### src/rtl/pwm_multi_channel.sv
// Multi-channel PWM: shared period counter, per-channel duty, debounced keys and a serial threshold engine.
// Optional build macro PWM_CENTER_ALIGN_EN selects up/down centre-aligned counting.

module PwmKeyDebounce #(
   parameter int CYCLES = 1000000
) (
   input  logic clk_i,
   input  logic rst_ni,
   input  logic key_ni,
   output logic press_o
);

   localparam int DB_W = $clog2(CYCLES + 1);
   localparam logic [DB_W-1:0] LAST = DB_W'(CYCLES - 1);

   localparam logic [1:0] ST_IDLE    = 2'd0;
   localparam logic [1:0] ST_PRESS   = 2'd1;
   localparam logic [1:0] ST_HELD    = 2'd2;
   localparam logic [1:0] ST_RELEASE = 2'd3;

   logic [1:0]      syncQ;
   logic [1:0]      stateQ, stateD;
   logic [DB_W-1:0] cntQ, cntD;
   logic            pressQ, pressD;
   logic            down;

   assign down    = ~syncQ[1];
   assign press_o = pressQ;

   // A bounce during either wait window falls back to the last stable state
   always_comb begin
      stateD = stateQ;
      cntD   = cntQ;
      pressD = 1'b0;
      case (stateQ)
         ST_IDLE: begin
            if (down) begin
               stateD = ST_PRESS;
               cntD   = '0;
            end
         end
         ST_PRESS: begin
            if (!down) begin
               stateD = ST_IDLE;
               cntD   = '0;
            end else if (cntQ == LAST) begin
               stateD = ST_HELD;
               cntD   = '0;
               pressD = 1'b1;
            end else begin
               cntD = cntQ + 1'b1;
            end
         end
         ST_HELD: begin
            if (!down) begin
               stateD = ST_RELEASE;
               cntD   = '0;
            end
         end
         default: begin
            if (down) begin
               stateD = ST_HELD;
               cntD   = '0;
            end else if (cntQ == LAST) begin
               stateD = ST_IDLE;
               cntD   = '0;
            end else begin
               cntD = cntQ + 1'b1;
            end
         end
      endcase
   end

   // The synchroniser resets to the released key level
   always_ff @(posedge clk_i or negedge rst_ni) begin
      if (!rst_ni) begin
         syncQ  <= 2'b11;
         stateQ <= ST_IDLE;
         cntQ   <= '0;
         pressQ <= 1'b0;
      end else begin
         syncQ  <= {syncQ[0], key_ni};
         stateQ <= stateD;
         cntQ   <= cntD;
         pressQ <= pressD;
      end
   end

endmodule

module pwm_multi_channel #(
   parameter int CHANNELS        = 4,
   parameter int CNT_W           = 24,
   parameter int DEFAULT_PERIOD  = 50000,
   parameter int DEFAULT_DUTY    = 50,
   parameter int PERIOD_STEP     = 5000,
   parameter int PERIOD_MIN      = 100,
   parameter int PERIOD_MAX      = 1000000,
   parameter int DEBOUNCE_CYCLES = 1000000
) (
   input  logic                CLK,
   input  logic                RSTn,
   input  logic                SelCh_In,
   input  logic                AddDuty_In,
   input  logic                SubDuty_In,
   input  logic                AddPeriod_In,
   input  logic                SubPeriod_In,
   output logic [CHANNELS-1:0] PWM_Out,
   output logic [2:0]          Sel_Ch,
   output logic [6:0]          Duty,
   output logic [CNT_W-1:0]    Count_P,
   output logic [CNT_W-1:0]    Count_D,
   output logic                Busy
);

   localparam int SEL_W  = (CHANNELS > 1) ? $clog2(CHANNELS) : 1;
   localparam int PROD_W = CNT_W + 7;
   localparam int STEP_W = $clog2(PROD_W);

   localparam logic [CNT_W-1:0]  RESET_PERIOD = CNT_W'(DEFAULT_PERIOD);
   localparam logic [CNT_W-1:0]  RESET_THR    = CNT_W'(DEFAULT_PERIOD * DEFAULT_DUTY / 100);
   localparam logic [6:0]        RESET_DUTY   = 7'(DEFAULT_DUTY);
   localparam logic [CNT_W-1:0]  P_MIN        = CNT_W'(PERIOD_MIN);
   localparam logic [CNT_W-1:0]  P_MAX        = CNT_W'(PERIOD_MAX);
   localparam logic [CNT_W-1:0]  P_STEP       = CNT_W'(PERIOD_STEP);
   localparam logic [SEL_W-1:0]  LAST_CH      = SEL_W'(CHANNELS - 1);
   localparam logic [STEP_W-1:0] MUL_LAST     = STEP_W'(6);
   localparam logic [STEP_W-1:0] DIV_LAST     = STEP_W'(PROD_W - 1);

   localparam logic [1:0] ENG_IDLE = 2'd0;
   localparam logic [1:0] ENG_MUL  = 2'd1;
   localparam logic [1:0] ENG_DIV  = 2'd2;
   localparam logic [1:0] ENG_DONE = 2'd3;

   logic [4:0] keyN, keyEv;
   logic       evSel, evAddDuty, evSubDuty, evAddP, evSubP;

   assign keyN = {SubPeriod_In, AddPeriod_In, SubDuty_In, AddDuty_In, SelCh_In};
   assign {evSubP, evAddP, evSubDuty, evAddDuty, evSel} = keyEv;

   for (genvar k = 0; k < 5; k++) begin : g_key
      PwmKeyDebounce #(.CYCLES(DEBOUNCE_CYCLES)) u_db (
         .clk_i   (CLK),
         .rst_ni  (RSTn),
         .key_ni  (keyN[k]),
         .press_o (keyEv[k])
      );
   end

   logic [SEL_W-1:0]    selQ, selD;
   logic [6:0]          dutyQ [CHANNELS];
   logic [6:0]          dutyD [CHANNELS];
   logic [CNT_W-1:0]    shadowPeriodQ, shadowPeriodD;
   logic [CNT_W-1:0]    activePeriodQ;
   logic [CNT_W-1:0]    thrShadowQ [CHANNELS];
   logic [CNT_W-1:0]    thrShadowD [CHANNELS];
   logic [CNT_W-1:0]    thrActiveQ [CHANNELS];
   logic [CHANNELS-1:0] pendingQ, pendingD, setMask;
   logic [1:0]          engQ, engD;
   logic [SEL_W-1:0]    chQ, chD, pickIdx;
   logic [PROD_W-1:0]   accQ, accD, mcandQ, mcandD;
   logic [6:0]          mplierQ, mplierD;
   logic [6:0]          remQ, remD;
   logic [7:0]          remShift;
   logic [STEP_W-1:0]   stepQ, stepD;
   logic                reArmQ, reArmD;
   logic [CNT_W-1:0]    cntQ;
   logic [CHANNELS-1:0] hit, pwmQ;
   logic                ready;

   // Key events act in the cycle they arrive; saturated presses leave everything untouched
   always_comb begin
      selD          = selQ;
      dutyD         = dutyQ;
      shadowPeriodD = shadowPeriodQ;
      setMask       = '0;
      if (evAddDuty && !evSubDuty && dutyQ[selQ] < 7'd100) begin
         dutyD[selQ]   = dutyQ[selQ] + 7'd1;
         setMask[selQ] = 1'b1;
      end else if (evSubDuty && !evAddDuty && dutyQ[selQ] != 7'd0) begin
         dutyD[selQ]   = dutyQ[selQ] - 7'd1;
         setMask[selQ] = 1'b1;
      end
      if (evAddP && !evSubP && shadowPeriodQ < P_MAX) begin
         shadowPeriodD = (({1'b0, shadowPeriodQ} + {1'b0, P_STEP}) >= {1'b0, P_MAX}) ?
                         P_MAX : shadowPeriodQ + P_STEP;
         setMask       = '1;
      end else if (evSubP && !evAddP && shadowPeriodQ > P_MIN) begin
         shadowPeriodD = ({1'b0, shadowPeriodQ} <= ({1'b0, P_MIN} + {1'b0, P_STEP})) ?
                         P_MIN : shadowPeriodQ - P_STEP;
         setMask       = '1;
      end
      if (evSel) begin
         selD = (selQ == LAST_CH) ? '0 : selQ + 1'b1;
      end
   end

   always_comb begin
      pickIdx = '0;
      for (int i = CHANNELS - 1; i >= 0; i--) begin
         if (pendingQ[i]) begin
            pickIdx = SEL_W'(i);
         end
      end
   end

   // A change landing on the channel being computed re-arms it so DONE leaves its pending bit set
   always_comb begin
      engD       = engQ;
      chD        = chQ;
      accD       = accQ;
      mcandD     = mcandQ;
      mplierD    = mplierQ;
      remD       = remQ;
      stepD      = stepQ;
      reArmD     = reArmQ;
      thrShadowD = thrShadowQ;
      pendingD   = pendingQ | setMask;
      remShift   = {remQ, accQ[PROD_W-1]};
      case (engQ)
         ENG_IDLE: begin
            if (|pendingQ) begin
               engD    = ENG_MUL;
               chD     = pickIdx;
               accD    = '0;
               mcandD  = PROD_W'(shadowPeriodQ);
               mplierD = dutyQ[pickIdx];
               stepD   = '0;
               reArmD  = setMask[pickIdx];
            end
         end
         ENG_MUL: begin
            if (mplierQ[0]) begin
               accD = accQ + mcandQ;
            end
            mcandD  = mcandQ << 1;
            mplierD = mplierQ >> 1;
            if (stepQ == MUL_LAST) begin
               engD  = ENG_DIV;
               stepD = '0;
               remD  = '0;
            end else begin
               stepD = stepQ + 1'b1;
            end
         end
         ENG_DIV: begin
            if (remShift >= 8'd100) begin
               remD = 7'(remShift - 8'd100);
               accD = {accQ[PROD_W-2:0], 1'b1};
            end else begin
               remD = remShift[6:0];
               accD = {accQ[PROD_W-2:0], 1'b0};
            end
            if (stepQ == DIV_LAST) begin
               engD = ENG_DONE;
            end else begin
               stepD = stepQ + 1'b1;
            end
         end
         default: begin
            thrShadowD[chQ] = accQ[CNT_W-1:0];
            if (!reArmQ && !setMask[chQ]) begin
               pendingD[chQ] = 1'b0;
            end
            engD = ENG_IDLE;
         end
      endcase
      if (engQ != ENG_IDLE && setMask[chQ]) begin
         reArmD = 1'b1;
      end
   end

   always_ff @(posedge CLK or negedge RSTn) begin
      if (!RSTn) begin
         selQ          <= '0;
         shadowPeriodQ <= RESET_PERIOD;
         pendingQ      <= '0;
         engQ          <= ENG_IDLE;
         chQ           <= '0;
         accQ          <= '0;
         mcandQ        <= '0;
         mplierQ       <= '0;
         remQ          <= '0;
         stepQ         <= '0;
         reArmQ        <= 1'b0;
         for (int i = 0; i < CHANNELS; i++) begin
            dutyQ[i]      <= RESET_DUTY;
            thrShadowQ[i] <= RESET_THR;
         end
      end else begin
         selQ          <= selD;
         dutyQ         <= dutyD;
         shadowPeriodQ <= shadowPeriodD;
         pendingQ      <= pendingD;
         engQ          <= engD;
         chQ           <= chD;
         accQ          <= accD;
         mcandQ        <= mcandD;
         mplierQ       <= mplierD;
         remQ          <= remD;
         stepQ         <= stepD;
         reArmQ        <= reArmD;
         thrShadowQ    <= thrShadowD;
      end
   end

   // Loads gate on the engine alone; the period mismatch term only reports that a load is still due
   assign ready = (engQ == ENG_IDLE) && !(|pendingQ);
   assign Busy  = !ready || (shadowPeriodQ != activePeriodQ);

`ifdef PWM_CENTER_ALIGN_EN
   logic dirQ;

   always_ff @(posedge CLK or negedge RSTn) begin
      if (!RSTn) begin
         cntQ          <= '0;
         dirQ          <= 1'b0;
         activePeriodQ <= RESET_PERIOD;
         for (int i = 0; i < CHANNELS; i++) begin
            thrActiveQ[i] <= RESET_THR;
         end
      end else if (!dirQ) begin
         if (cntQ >= activePeriodQ - 1'b1) begin
            dirQ <= 1'b1;
         end else begin
            cntQ <= cntQ + 1'b1;
         end
      end else if (cntQ == '0) begin
         dirQ <= 1'b0;
         if (ready) begin
            activePeriodQ <= shadowPeriodQ;
            thrActiveQ    <= thrShadowQ;
         end
      end else begin
         cntQ <= cntQ - 1'b1;
      end
   end

   // High while cnt >= period - thr, so the pulse straddles the top turn-around
   always_comb begin
      hit = '0;
      for (int i = 0; i < CHANNELS; i++) begin
         hit[i] = ({1'b0, cntQ} + {1'b0, thrActiveQ[i]}) >= {1'b0, activePeriodQ};
      end
   end
`else
   always_ff @(posedge CLK or negedge RSTn) begin
      if (!RSTn) begin
         cntQ          <= '0;
         activePeriodQ <= RESET_PERIOD;
         for (int i = 0; i < CHANNELS; i++) begin
            thrActiveQ[i] <= RESET_THR;
         end
      end else if (cntQ >= activePeriodQ - 1'b1) begin
         cntQ <= '0;
         if (ready) begin
            activePeriodQ <= shadowPeriodQ;
            thrActiveQ    <= thrShadowQ;
         end
      end else begin
         cntQ <= cntQ + 1'b1;
      end
   end

   always_comb begin
      hit = '0;
      for (int i = 0; i < CHANNELS; i++) begin
         hit[i] = cntQ < thrActiveQ[i];
      end
   end
`endif

   always_ff @(posedge CLK or negedge RSTn) begin
      if (!RSTn) begin
         pwmQ <= '0;
      end else begin
         pwmQ <= hit;
      end
   end

   assign PWM_Out = pwmQ;
   assign Sel_Ch  = 3'(selQ);
   assign Duty    = dutyQ[selQ];
   assign Count_P = activePeriodQ;
   assign Count_D = thrActiveQ[selQ];

endmodule
### config.mk
export PLATFORM = asap7
export DESIGN_NAME = pwm_multi_channel
export DESIGN_NICKNAME = d
export VERILOG_FILES = /design/src/rtl/pwm_multi_channel.sv
export SDC_FILE = /design/constraint.sdc
export NUM_CORES = 1
export LEC_CHECK = 0
export ABC_CLOCK_PERIOD_IN_PS = 890
export BUFFER_PORTS_ARGS = -buffer_cell BUFx2_ASAP7_75t_R
export CORE_UTILIZATION = 55
export CORNER = WC
export CTS_BUF_LIST = BUFx4_ASAP7_75t_R
export CTS_CLUSTER_DIAMETER = 8
export DETAILED_ROUTE_END_ITERATION = 8
export GPL_TIMING_DRIVEN = 0
export PLACE_DENSITY = 0.74
export SLEW_MARGIN = 20
export SYNTH_ARGS = -nofsm -noshare
export SYNTH_HDL_FRONTEND = slang
export SYNTH_SLANG_ARGS = --single-unit
### constraint.sdc
# times in ps, capacitances in fF
create_clock -name CLK -period 890 [get_ports CLK]
set_input_delay 133.5 -clock CLK [delete_from_list [all_inputs] [get_ports CLK]]
set_output_delay 133.5 -clock CLK [all_outputs]
set_load 0.5 [all_outputs]
Word-level counts from Yosys, hierarchy flattened
Cells that the tools add are included.
- input port bits: 7
- bits in registers: 513
- output and inout bits: 63
- logic and storage cells: 338
- bitwise logic cells: 6
- $lt $le $gt $ge: 21
- muxes and demuxes: 144
- add/subtract/negate cells: 16
- equality and inequality tests: 46
- reductions and logical operators: 59
- operators with widths (kind ; count):
    two-way mux 20 bit ; 25
    one-hot mux 20 bit (3 select lines) ; 5
    two-way mux 24 bit ; 8
    adder 20 x 1 -> 20 bit, second input constant ; 5
    == test 20 bit, second input constant ; 5
    bitwise mux 96 bit ; 1
    less-than comparator 24 bit ; 4
    two-way mux 31 bit ; 3
    one-hot mux 31 bit (3 select lines) ; 1
    two-way mux 2 bit ; 38
    one-hot mux 31 bit (2 select lines) ; 1
    bitwise mux 28 bit ; 2
    two-way mux 28 bit ; 2
    two-way mux 7 bit ; 8
    binary-select mux 24 bit (select 2 bit) ; 1
    demux 24 bit (select 2 bit) ; 1
    one-hot mux 2 bit (3 select lines) ; 6
    adder 31 bit ; 1
    binary-select mux 7 bit (select 2 bit) ; 2
    one-hot mux 7 bit (2 select lines) ; 2
    adder 24 x 13 -> 25 bit, second input constant ; 1
    >= comparator 25 x 20 -> 1 bit, second input constant ; 1
    adder 24 x 1 -> 24 bit, second input constant ; 1
    adder 24 x 13 -> 24 bit, second input constant ; 1
    other kinds (49) ; 167

Longest topological paths before layout
Gate-level depths: netlist of run 1.
- depth after elaboration: 16
- mapped depth: 14
- gate-level depth less buffers: 9

Hierarchy
From an unflattened synthesis of run 1, not the netlist that was laid out.
- cells, all modules: 3373
- area total of the unflattened synthesis: 470.540 um^2
- by module, submodules not included (module ; instances ; cells an instance ; area each (um^2) ; sequential area each (um^2)):
    pwm_multi_channel ; 1 ; 2548 ; 358.712 ; 144.809
    PwmKeyDebounce ; 5 ; 165 ; 22.366 ; 9.477

Worst setup path before layout of run 1
OpenSTA, ideal clock, no wires.
- kind: reg-to-reg
- start: register cntQ[4]
- end: register cntQ[22]
- setup time: 35.5 ps
- arrival: 712.6 ps
- required time: 854.5 ps
- path buffers: 1
- cell stages (with the launch flop): 11
- slack: 141.9 ps
- clock period less this slack: 748.1 ps
- path through: DFFASRHQNx1 BUFx2 OR5x1 OR5x1 OR4x1 OR4x1 OR4x1 OR3x1 OR2x2 NAND2x1 AND3x1
- longest elaborated chain between the ends: 2
- elaborated cells on any way between the ends: 3
- those cells by class: add/sub (1); order compare (1); mux (1)
- ends and longest elaborated chain (element ; RTL line ; source):
    from (decl) ; 167 ; logic [CNT_W-1:0] cntQ;
    from (signal assigned) ; 361 ; cntQ <= cntQ + 1'b1;
    adder 24 x 1 -> 24 bit or >= comparator 24 bit (tied branches) ; 361, 354 ;
    two-way mux 24 bit * ; 354 ; end else if (cntQ >= activePeriodQ - 1'b1) begin
Mark *: on every way between the ends. The rest lies on a longest branch, timed or not.
A chain may end at the register's enable or synchronous reset.

Worst setup path after layout of run 1
- start: register activePeriodQ[2] (netlist: Count_P[2])
- end: register activePeriodQ[15] (netlist: Count_P[15])
- longest elaborated chain between the ends: 3
- ends and longest elaborated chain (element ; RTL line ; source):
    from (decl) ; 154 ; logic [CNT_W-1:0] activePeriodQ;
    from (signal assigned) ; 357 ; activePeriodQ <= shadowPeriodQ;
    subtractor 24 x 1 -> 24 bit ; 354 ;
    >= comparator 24 bit ; 354 ;
    AND reduction 2 bit (no line) ; n/a ;
Every way passes these cells.

==> impl_metrics.tcl, run 1 <==
set metrics [dict create \
    path_max_fanout 10 \
    synth-async-reset-ratio_pct 100 \
    die_x_microns 30.8 \
    crit_required_ps 1015 \
    drt-total-wl_microns 10500 \
    cp_slowest_cell "AND5x1" \
    syn_inst 3189 \
    dieArea_sq_um 949 \
    grt_pass1_vias 29300 \
    start_kind "flop" \
    die_h_microns 30.8 \
    p_int_mw 0.524 \
    ys.flop_type "DFFASRHQNx1" \
    ys_ff_latch 507 \
    ir_drop_mv 0.717 \
    grt_max_degree 60 \
    holdCritPathClass "input pin to flop" \
    place_congestion 0.623 \
    end_kind "flop" \
    netlist_area_sq_um 456 \
    p_sw_share_pct 30.5 \
    fin_util_pct 62.2 \
    cts_tree "done" \
    fin_nets 3888 \
    clock_latency_ps 164 \
    pwr-share-clk_pct 53.3 \
    finalHoldViolations 0 \
    drt-vias-per-instance 8.00 \
    max_clock_freq_ghz 1.17 \
    crit_top_cell "BUFx3" \
    power.leakage_nw 6690 \
    cp_cell_sequence "BUFx2, AND5x1, BUFx2, AND5x1, XNOR2x2, XNOR2x2, AND4x1, AND4x1, OA21x2, OAI21x1, BUFx3, BUFx3, BUFx3, AOI21x1" \
    dr.pass1.iters 4 \
    rsz0062_at_grt "no" \
    clockBufferDepth 3 \
    grt.overflow.total 0 \
    track_usage_pct 13.0 \
    grt_pass1_wl_microns 16000 \
    clkTransAtPathRegs_ps 28 \
    p_sw_mw 0.233 \
    regArea_sq_um 192 \
    multi_input_area_sq_um 234 \
    antenna_left 0 \
    cp_num_buf_inv 5 \
    worst-setup-path-type "flop to flop" \
    tightest_slew_ps 145 \
    fin_crit_sh_pct 96.4 \
    dp_hpwl_microns 8050 \
    drt-m2-wl_microns 3770 \
    ys_types 39 \
    dp.cells 4039 \
    instances_no_fill 4207 \
    coreArea_sq_um 822 \
    final_cell_mix "DFFASRHQNx1, TIEHIx1, BUFx2, INVx1, NAND2x1" \
    syn_avg_cell_area_sq_um 0.143 \
    max_slew_margin_pct 54.6 \
    h-tree-depth 3 \
    n_antenna_cell 0 \
    ys_seq_area_share_pct 42.1 \
    dr_wl_m4_microns 1080 \
    routedWlPerCell_microns 2.50 \
    clock_skew_ps 17.2 \
    num_io_pins 70 \
    num_vias 33700 \
    placed_cell_area_sq_um 495 \
    min_period_ps 858 \
    post-cts-setup-buffers 0 \
    syn2layout_area_growth_pct 12.1 \
    drc 0 \
    start_util_pct 55.5 \
    drt_iter0_markers 988 \
    status "finished, final reports clean" \
    setup_tns_ps 0 \
    path_delay_family "buffers and inverters" \
    ys_warn_count 1 \
    rows 106 \
    nFillCells 4476 \
    arrival_ps 983 \
    final_max_slew_viol_count 0 \
    numCtsBuffers 91 \
    wl_m3_microns 5300 \
    pwr-share-seq_pct 39.5 \
    cpPeakStageDelay_ps 82 \
    combPwrFrac_pct 7.2 \
    hold_slack_ps 21.8 \
    drive_gt1_share_pct 33.8 \
    cellPowerDensity_nw_per_um2 1490 \
    design_area_sq_um 511 \
    cts-root-buf "BUFx4" \
    cap_viol_max_count 0 \
    setup_viol 0 \
    cts_sinks 507 \
    portBuffers 66 \
]
## worst reg2reg max path, stage delays in order, from the launching register on
cell	delay [ps]
DFFASRHQNx1	82
BUFx2	61
AND5x1	88
BUFx2	57
AND5x1	70
XNOR2x2	64
XNOR2x2	47
AND4x1	45
AND4x1	49
OA21x2	50
OAI21x1	20
BUFx3	46
BUFx3	55
BUFx3	61
AOI21x1	27
## final timing paths
| path | start | endpoint | slack, ps | cells after the start |
|---|---|---|---|---|
| worst min-delay path | SubPeriod_In | g_key[4].u_db.syncQ[0]$_DFF_PN1_ | 22 | 3 |
| worst max register to register | Count_P[2]$_DFFE_PN0P_ | Count_P[15]$_DFFE_PN1P_ | 32 | 14 |
| worst min register to register | g_key[2].u_db.syncQ[0]$_DFF_PN1_ | g_key[2].u_db.syncQ[1]$_DFF_PN1_ | 64 | 1 |
| worst max-delay path | Count_P[2]$_DFFE_PN0P_ | Count_P[15]$_DFFE_PN1P_ | 32 | 14 |
| max in group asynchronous | RSTn | thrActiveQ[61]$_DFFE_PN1P_ | 620 | 5 |
| min in group asynchronous | RSTn | g_key[0].u_db.syncQ[0]$_DFF_PN1_ | 25 | 3 |
## flip-flops by register name, indices dropped and copies added, names as in the netlist, 10 cells and up
name	cells
g_key.u_db.cntQ	100
mcandQ	29
shadowPeriodQ	22
g_key.u_db.stateQ	10
dutyQ	28
thrActiveQ	96
g_key.u_db.syncQ	10
accQ	31
Count_P	22
thrShadowQ	96
cntQ	24
## power by group through the flow
stage | combinational, mW | clock, mW | sequential (mW)
6_report | 0.0549 | 0.408 | 0.302
5_1_grt | 0.0586 | 0.432 | 0.302
4_1_cts | 0.0541 | 0.411 | 0.302
3_5_place_dp | 0.0534 | 0 | 0.310
3_3_place_gp | 0.0480 | 0 | 0.310
2_1_floorplan | 0.0349 | 0 | 0.309
## final cells by class
| type | count | area share [%] |
|---|---|---|
| Multi-Input combinational cell | 2164 | 45.8 |
| Sequential cell | 507 | 37.6 |
| Tie cell | 510 | 4.36 |
| Buffer | 238 | 3.41 |
| Clock buffer | 134 | 2.67 |
| Inverter | 278 | 2.38 |
| Timing Repair Buffer | 91 | 2.01 |
| Tap cell | 266 | 1.52 |
| Clock inverter | 19 | 0.242 |
## metrics by stage
stage,setup WS (ps),power (mW)
detailed placement,49.5,0.363
floorplan,142,0.344
CTS,42.5,0.767
global route,17.0,0.793
finish,32.2,0.764
global placement,-1435,0.358
## logic make-up (layout without fill, tap and decap cells)
kind of cell,after synthesis,in the layout,share of synthesized area [%]
compound gates,1055,1055,26.5
xor+xnor,161,161,5.66
fa+ha+maj,45,45,1.29
buf+inv,516,760,6.48
flops,507,507,42.1
other cells,2,510,0.0192
simple gates,903,903,17.9
## what timing repair did
action,CTS,global route
resized for setup,0,0
hold buffers,12,3
hold endpoints to repair,18,3
## Yosys cell counts (all sizes together) (15+ instances only)
library cell | count | share of area, %
NOR2 | 63 | 1.2
NAND2 | 237 | 4.5
OA21 | 147 | 3.3
AO21 | 195 | 3.7
OR4 | 57 | 1.3
AO221 | 35 | 1.1
DFFASRHQN | 507 | 42
MAJ | 45 | 1.3
AND3 | 130 | 2.5
AOI21 | 228 | 5.8
XNOR2 | 80 | 2.8
AO22 | 38 | 1.1
OR5 | 16 | 0.41
AND2 | 154 | 3.0
OAI22 | 31 | 0.99
OAI21 | 63 | 1.6
OR3 | 111 | 2.1
BUF | 238 | 3.8
AOI22 | 15 | 0.48
OA211 | 230 | 5.9
INV | 278 | 2.7
OR2 | 79 | 1.5
XOR2 | 81 | 2.8
AND4 | 39 | 0.87
AO32 | 28 | 0.72
## metal layers
layer	global-route usage [%]	share of wire [%]
M3	27.1	50
M2	31.2	36
M6	0	0.048
M4	2.61	10
M7	0	0
M5	2.82	3.3
No activity file was read; power rests on OpenSTA's default activity.
==> run 2, diff against run 1 <==
--- a/config.mk
+++ b/config.mk
@@ -6,14 +6,14 @@
 export NUM_CORES = 1
 export LEC_CHECK = 0
 export ABC_CLOCK_PERIOD_IN_PS = 890
-export BUFFER_PORTS_ARGS = -buffer_cell BUFx2_ASAP7_75t_R
 export CORE_UTILIZATION = 55
 export CORNER = WC
 export CTS_BUF_LIST = BUFx4_ASAP7_75t_R
-export CTS_CLUSTER_DIAMETER = 8
+export CTS_CLUSTER_DIAMETER = 10
 export DETAILED_ROUTE_END_ITERATION = 8
+export DONT_BUFFER_PORTS = 1
 export GPL_TIMING_DRIVEN = 0
-export PLACE_DENSITY = 0.74
+export PLACE_DENSITY = 0.73
 export SLEW_MARGIN = 20
 export SYNTH_ARGS = -nofsm -noshare
 export SYNTH_HDL_FRONTEND = slang
==> run 2 against run 1 <==
  * Final area decreased by 1.1%
  * Clock-buffer cell count decreased by 4
  * Global-route usage decreased by 0.12 points
  * Cell count decreased by 1.3%
  * Clock skew decreased by 1.5 ps
  * Sequential share of layout area increased by 0.41 points
  * Largest cell class unchanged
  * Largest power group unchanged
  * Highest routed layer is now M5
==> impl_metrics.tcl, run 2 (synthesis gave the netlist of run 1 again) <==
set metrics [dict create \
    h-tree-depth 3 \
    drt_iter0_markers 919 \
    p_sw_mw 0.238 \
    arrival_ps 958 \
    end_kind "flop" \
    nFillCells 4590 \
    coreArea_sq_um 822 \
    combPwrFrac_pct 6.9 \
    place_congestion 0.587 \
    syn2layout_area_growth_pct 10.9 \
    cts_tree "done" \
    ir_drop_mv 0.677 \
    drive_gt1_share_pct 32.9 \
    portBuffers 0 \
    drc 0 \
    pwr-share-seq_pct 39.5 \
    cts_sinks 507 \
    rows 106 \
    finalHoldViolations 0 \
    path_max_fanout 10 \
    num_vias 33200 \
    numCtsBuffers 92 \
    dp_hpwl_microns 7930 \
    cp-endpoint "Count_P[15]$_DFFE_PN1P_" \
    drt-total-wl_microns 10500 \
    holdCritPathClass "input pin to flop" \
    antenna_left 0 \
    final_cell_mix "DFFASRHQNx1, TIEHIx1, INVx1, BUFx2, NAND2x1" \
    power.leakage_nw 6520 \
    die_x_microns 30.8 \
    pwr-share-clk_pct 53.6 \
    cellPowerDensity_nw_per_um2 1510 \
    min_period_ps 832 \
    tightest_slew_ps 275 \
    clkTransAtPathRegs_ps 26 \
    die_h_microns 30.8 \
    crit_required_ps 1016 \
    top_register "g_key.u_db.cntQ" \
    grt_pass1_vias 28600 \
    grt.overflow.total 0 \
    dieArea_sq_um 949 \
    r2r_end "Count_P[15]$_DFFE_PN1P_" \
    final_max_slew_viol_count 0 \
    dr.pass1.iters 4 \
    place_ws_ps 66.6 \
    rsz0062_at_grt "no" \
    fin_crit_sh_pct 93.5 \
    crit_start "Count_P[2]$_DFFE_PN0P_" \
    worst-setup-path-type "flop to flop" \
    max_slew_margin_pct 14.1 \
    largestRegisters "g_key.u_db.cntQ (100), thrActiveQ (96), thrShadowQ (96)" \
    p_int_mw 0.520 \
    grt_max_degree 144 \
    setup_viol 0 \
    start_util_pct 55.5 \
    p_sw_share_pct 31.1 \
    drt-vias-per-instance 7.99 \
    start_kind "flop" \
    setup_ws_ps 57.7 \
    power.total_mw 0.764 \
    r2r_slack_ps 58 \
    routedWlPerCell_microns 2.52 \
    cap_viol_max_count 0 \
    largest_register_ffs 100 \
    track_usage_pct 12.9 \
    n_antenna_cell 0 \
    setup_tns_ps 0 \
    r2r_start "Count_P[2]$_DFFE_PN0P_" \
    grt_pass1_wl_microns 15800 \
    num_io_pins 70 \
    clock_latency_ps 164 \
    max_clock_freq_ghz 1.20 \
    cts-root-buf "BUFx4" \
    fin_nets 3827 \
    clockBufferDepth 3 \
    clock_skew_ps 15.8 \
    r2r_cells 14 \
    status "finished, final reports clean" \
]
## run 2: cell count changes in the layout (fill, tap and decap cells not counted)
| cell | delta |
|---|---|
| BUFx2 | -58 |
| INVx3 | +1 |
| BUFx16f | -1 |
| BUFx24 | -3 |
| BUFx4 | -4 |
| INVx2 | +12 |
## run 2: worst min path at each step
stage                                           startpoint                                to  slack, ps  depth (start not counted)
final                                         AddPeriod_In  g_key[3].u_db.syncQ[0]$_DFF_PN1_         24                          3
after global placement    g_key[0].u_db.syncQ[0]$_DFF_PN1_  g_key[0].u_db.syncQ[1]$_DFF_PN1_         67                          1
after CTS                                       AddDuty_In  g_key[1].u_db.syncQ[0]$_DFF_PN1_          6                          3
after global routing                          AddPeriod_In  g_key[3].u_db.syncQ[0]$_DFF_PN1_          1                          3
after detailed placement  g_key[0].u_db.syncQ[0]$_DFF_PN1_  g_key[0].u_db.syncQ[1]$_DFF_PN1_         68                          1
after floorplan           g_key[0].u_db.syncQ[0]$_DFF_PN1_  g_key[0].u_db.syncQ[1]$_DFF_PN1_         67                          1
## run 2: worst max-delay path: stages, from the launching register on
cell	delay (ps)
DFFASRHQNx1	82
BUFx2	59
AND5x1	77
BUFx2	55
AND5x1	69
XNOR2x2	62
XNOR2x2	45
AND4x1	45
AND4x1	46
OA21x2	47
OAI21x1	18
BUFx3	47
BUFx3	56
BUFx3	57
AOI21x1	25
## run 2: metrics by stage
| step | hold WS, ps | std cells | util (%) | area, sq um |
|---|---|---|---|---|
| finish | 23.8 | 4154 | 61.5 | 506 |
| global route | 1.05 | 4154 | 61.5 | 506 |
| CTS | 6.36 | 4148 | 61.4 | 505 |
| detailed placement | 68.3 | 3967 | 59.4 | 488 |
| global placement | 67.5 | 3963 | 59.1 | 486 |
| floorplan | 67.2 | 3697 | - | 479 |
## run 2: final cells by class
class                      instances  area (sq um)  share of cell area (%)
buffer                           238          17.4                    3.44
inverter                         278          12.2                    2.40
tie                              510          22.3                    4.41
tap                              266          7.76                    1.53
timing repair buffer              29          4.40                   0.870
multi-input combinational       2164           234                    46.3
sequential                       507           192                    38.0
clock inverter                    32          2.01                   0.398
clock buffer                     130          13.3                    2.62
## run 2: power groups by stage
| stage | logic (mW) | clock network [mW] | registers (mW) |
|---|---|---|---|
| 2_1_floorplan | 0.0349 | 0 | 0.309 |
| 5_1_grt | 0.0562 | 0.434 | 0.302 |
| 4_1_cts | 0.0510 | 0.412 | 0.302 |
| 6_report | 0.0527 | 0.410 | 0.302 |
| 3_3_place_gp | 0.0370 | 0 | 0.310 |
| 3_5_place_dp | 0.0487 | 0 | 0.310 |
## run 2: layer usage
layer | routed length (microns) | global-route usage, % | up-vias
M3 | 5330 | 27.0 | 2155
M7 | 0 | 0 | -
M6 | 0 | 0 | 0
M2 | 3820 | 30.8 | 18900
M4 | 1060 | 2.82 | 199
M1 | - | - | 12000
M5 | 268 | 2.50 | 0
## run 2: what timing repair did
action,4_1_cts,5_1_grt
endpoints found under the setup margin,0,0
hold endpoints to repair,192,4
setup buffers,0,0
hold buffers,19,4
==> run 3, diff against run 2 <==
--- a/config.mk
+++ b/config.mk
@@ -6,14 +6,15 @@
 export NUM_CORES = 1
 export LEC_CHECK = 0
 export ABC_CLOCK_PERIOD_IN_PS = 890
-export CORE_UTILIZATION = 55
+export CORE_ASPECT_RATIO = 1.75
+export CORE_UTILIZATION = 65
 export CORNER = WC
 export CTS_BUF_LIST = BUFx4_ASAP7_75t_R
 export CTS_CLUSTER_DIAMETER = 10
 export DETAILED_ROUTE_END_ITERATION = 8
 export DONT_BUFFER_PORTS = 1
 export GPL_TIMING_DRIVEN = 0
-export PLACE_DENSITY = 0.73
+export PLACE_DENSITY = 0.84
 export SLEW_MARGIN = 20
 export SYNTH_ARGS = -nofsm -noshare
 export SYNTH_HDL_FRONTEND = slang
==> run 3 against run 2 <==
  * Sequential cell count is the same
  * Clock skew shrank 1.0 ps
  * Fmax shrank 1.7%
  * Critical endpoint is now Count_P[4]$_DFFE_PN1P_
==> impl_metrics.tcl, run 3 (synthesis gave the netlist of run 1 again) <==
set metrics [dict create \
    status "finished, final reports clean" \
    grt_pass1_wl_microns 16600 \
    fin_nets 3810 \
    nFillCells 3487 \
    r2r_cells 14 \
    antenna_left 0 \
    gr-usage-m2_pct 27.3 \
    grt_max_degree 110 \
    clockBufferDepth 3 \
    top_register "g_key.u_db.cntQ" \
    largest_register_ffs 100 \
    worst-setup-path-type "flop to flop" \
    rsz0062_at_grt "no" \
    finalHoldViolations 0 \
    drt_iter0_markers 868 \
    grt.overflow.total 0 \
    drc 0 \
    regArea_sq_um 192 \
    hold_start "SelCh_In" \
    r2r_end "Count_P[4]$_DFFE_PN1P_" \
    r2r_start "Count_P[2]$_DFFE_PN0P_" \
    m3_usage_pct 38.6 \
    clock_skew_ps 14.7 \
    multi_input_area_sq_um 234 \
    portBuffers 0 \
    max_slew_margin_pct 17.7 \
    crit_required_ps 1016 \
    h-tree-depth 3 \
    cts_tree "done" \
    gr-max-usage-layer "M3" \
    r2r_slack_ps 43 \
    combPwrFrac_pct 7.3 \
    arrival_ps 972 \
    track_usage_pct 15.9 \
    dp_hpwl_microns 8590 \
    holdCritPathClass "input pin to flop" \
    grt_pass1_vias 31400 \
    drt-vias-per-instance 8.22 \
    syn2layout_area_growth_pct 10.3 \
    placed_cell_area_sq_um 488 \
    final_max_slew_viol_count 0 \
    p_sw_mw 0.224 \
    final_cell_mix "DFFASRHQNx1, TIEHIx1, INVx1, BUFx2, NAND2x1" \
    design_area_sq_um 503 \
    coreArea_sq_um 696 \
    drt-total-wl_microns 10900 \
    place_congestion 0.628 \
    largestRegisters "g_key.u_db.cntQ (100), thrActiveQ (96), thrShadowQ (96)" \
    start_util_pct 65.6 \
    num_io_pins 70 \
    max_clock_freq_ghz 1.18 \
    num_vias 33800 \
    path_max_fanout 10 \
    start_kind "flop" \
    grt_use_m4_pct 2.43 \
    cellPowerDensity_nw_per_um2 1440 \
    end_kind "flop" \
    dieArea_sq_um 816 \
    cts-root-buf "BUFx4" \
    min_period_ps 847 \
    rows 129 \
    min_path_cells 3 \
    cap_viol_max_count 0 \
    numCtsBuffers 80 \
    die_x_microns 22.0 \
    cts_sinks 507 \
    clock_latency_ps 164 \
    die_h_microns 37.1 \
    pwr-share-clk_pct 51.1 \
    p_int_mw 0.495 \
    setup_viol 0 \
    p_sw_share_pct 30.8 \
    routedWlPerCell_microns 2.65 \
    setup_tns_ps 0 \
    fin_crit_sh_pct 95.1 \
    tightest_slew_ps 263 \
    n_antenna_cell 0 \
    ir_drop_mv 0.688 \
    dr.pass1.iters 4 \
    holdPathEnd "g_key[0].u_db.syncQ[0]$_DFF_PN1_" \
    drive_gt1_share_pct 32.3 \
    pwr-share-seq_pct 41.6 \
    clkTransAtPathRegs_ps 28 \
    power.leakage_nw 6480 \
]
run 3: cell count changes in the layout (fill, tap and decap cells not counted):
cell	before	now
INVx5	1	0
INVx4	3	1
BUFx2	255	250
BUFx4	130	117
INVx3	1	3
INVx2	27	13
run 3: worst max path at each step:
stage	startpoint	to	slack, ps	depth (start not counted)
after floorplan	cntQ[4]$_DFF_PN0_	cntQ[22]$_DFF_PN0_	142	10
after global placement	Count_P[2]$_DFFE_PN0P_	Count_P[10]$_DFFE_PN0P_	71	14
after detailed placement	Count_P[2]$_DFFE_PN0P_	Count_P[10]$_DFFE_PN0P_	64	14
after CTS	Count_P[2]$_DFFE_PN0P_	Count_P[4]$_DFFE_PN1P_	57	14
after global routing	Count_P[2]$_DFFE_PN0P_	Count_P[4]$_DFFE_PN1P_	27	14
final	Count_P[2]$_DFFE_PN0P_	Count_P[4]$_DFFE_PN1P_	43	14
run 3: stage by stage:
step,instances,total power [mW],worst slack [ps],hold slack (ps),util [%]
floorplan,3697,0.344,142,67.2,-
global placement,3955,0.346,71.3,68.3,69.8
detailed placement,3959,0.357,63.9,68.0,70.1
CTS,4110,0.723,56.6,13.5,72.2
global route,4113,0.749,26.8,4.75,72.3
finish,4113,0.725,43.3,22.7,72.3
run 3: repair_timing:
item                                   4_1_cts  5_1_grt
endpoints found under the hold margin      148       37
hold buffers                                17        1
setup buffers                                0        0
run 3: worst max-delay path: stages, from the launching register on:
cell,delay [ps]
DFFASRHQNx1,83
BUFx2,60
AND5x1,78
BUFx2,57
AND5x1,71
XNOR2x2,64
XNOR2x2,46
AND4x1,48
AND4x1,47
OA21x2,45
OAI21x1,17
BUFx3,46
BUFx3,57
BUFx3,59
AOI21x1,24
run 3: power groups by stage:
stage	Clock (mW)	Sequential [mW]	Combinational (mW)
global placement	0	0.309	0.0366
finish	0.371	0.302	0.0530
floorplan	0	0.309	0.0349
CTS	0.371	0.302	0.0509
detailed placement	0	0.310	0.0476
global route	0.391	0.302	0.0564
run 3: per-layer routing:
layer	part of all wire, %	wire, microns	vias up
M7	0.21	23	-
M1	-	-	11900
M6	0	0	2
M3	58	6390	2515
M5	7.4	810	2
M4	8.1	888	440
M2	26	2810	18900
run 3: cell type report:
type	instances	share of cell area, %
multi-input combinational	2164	46.6
sequential	507	38.2
tie	510	4.43
buffer	238	3.46
inverter	278	2.42
clock buffer	117	2.37
tap	258	1.50
timing repair buffer	24	0.803
clock inverter	17	0.212
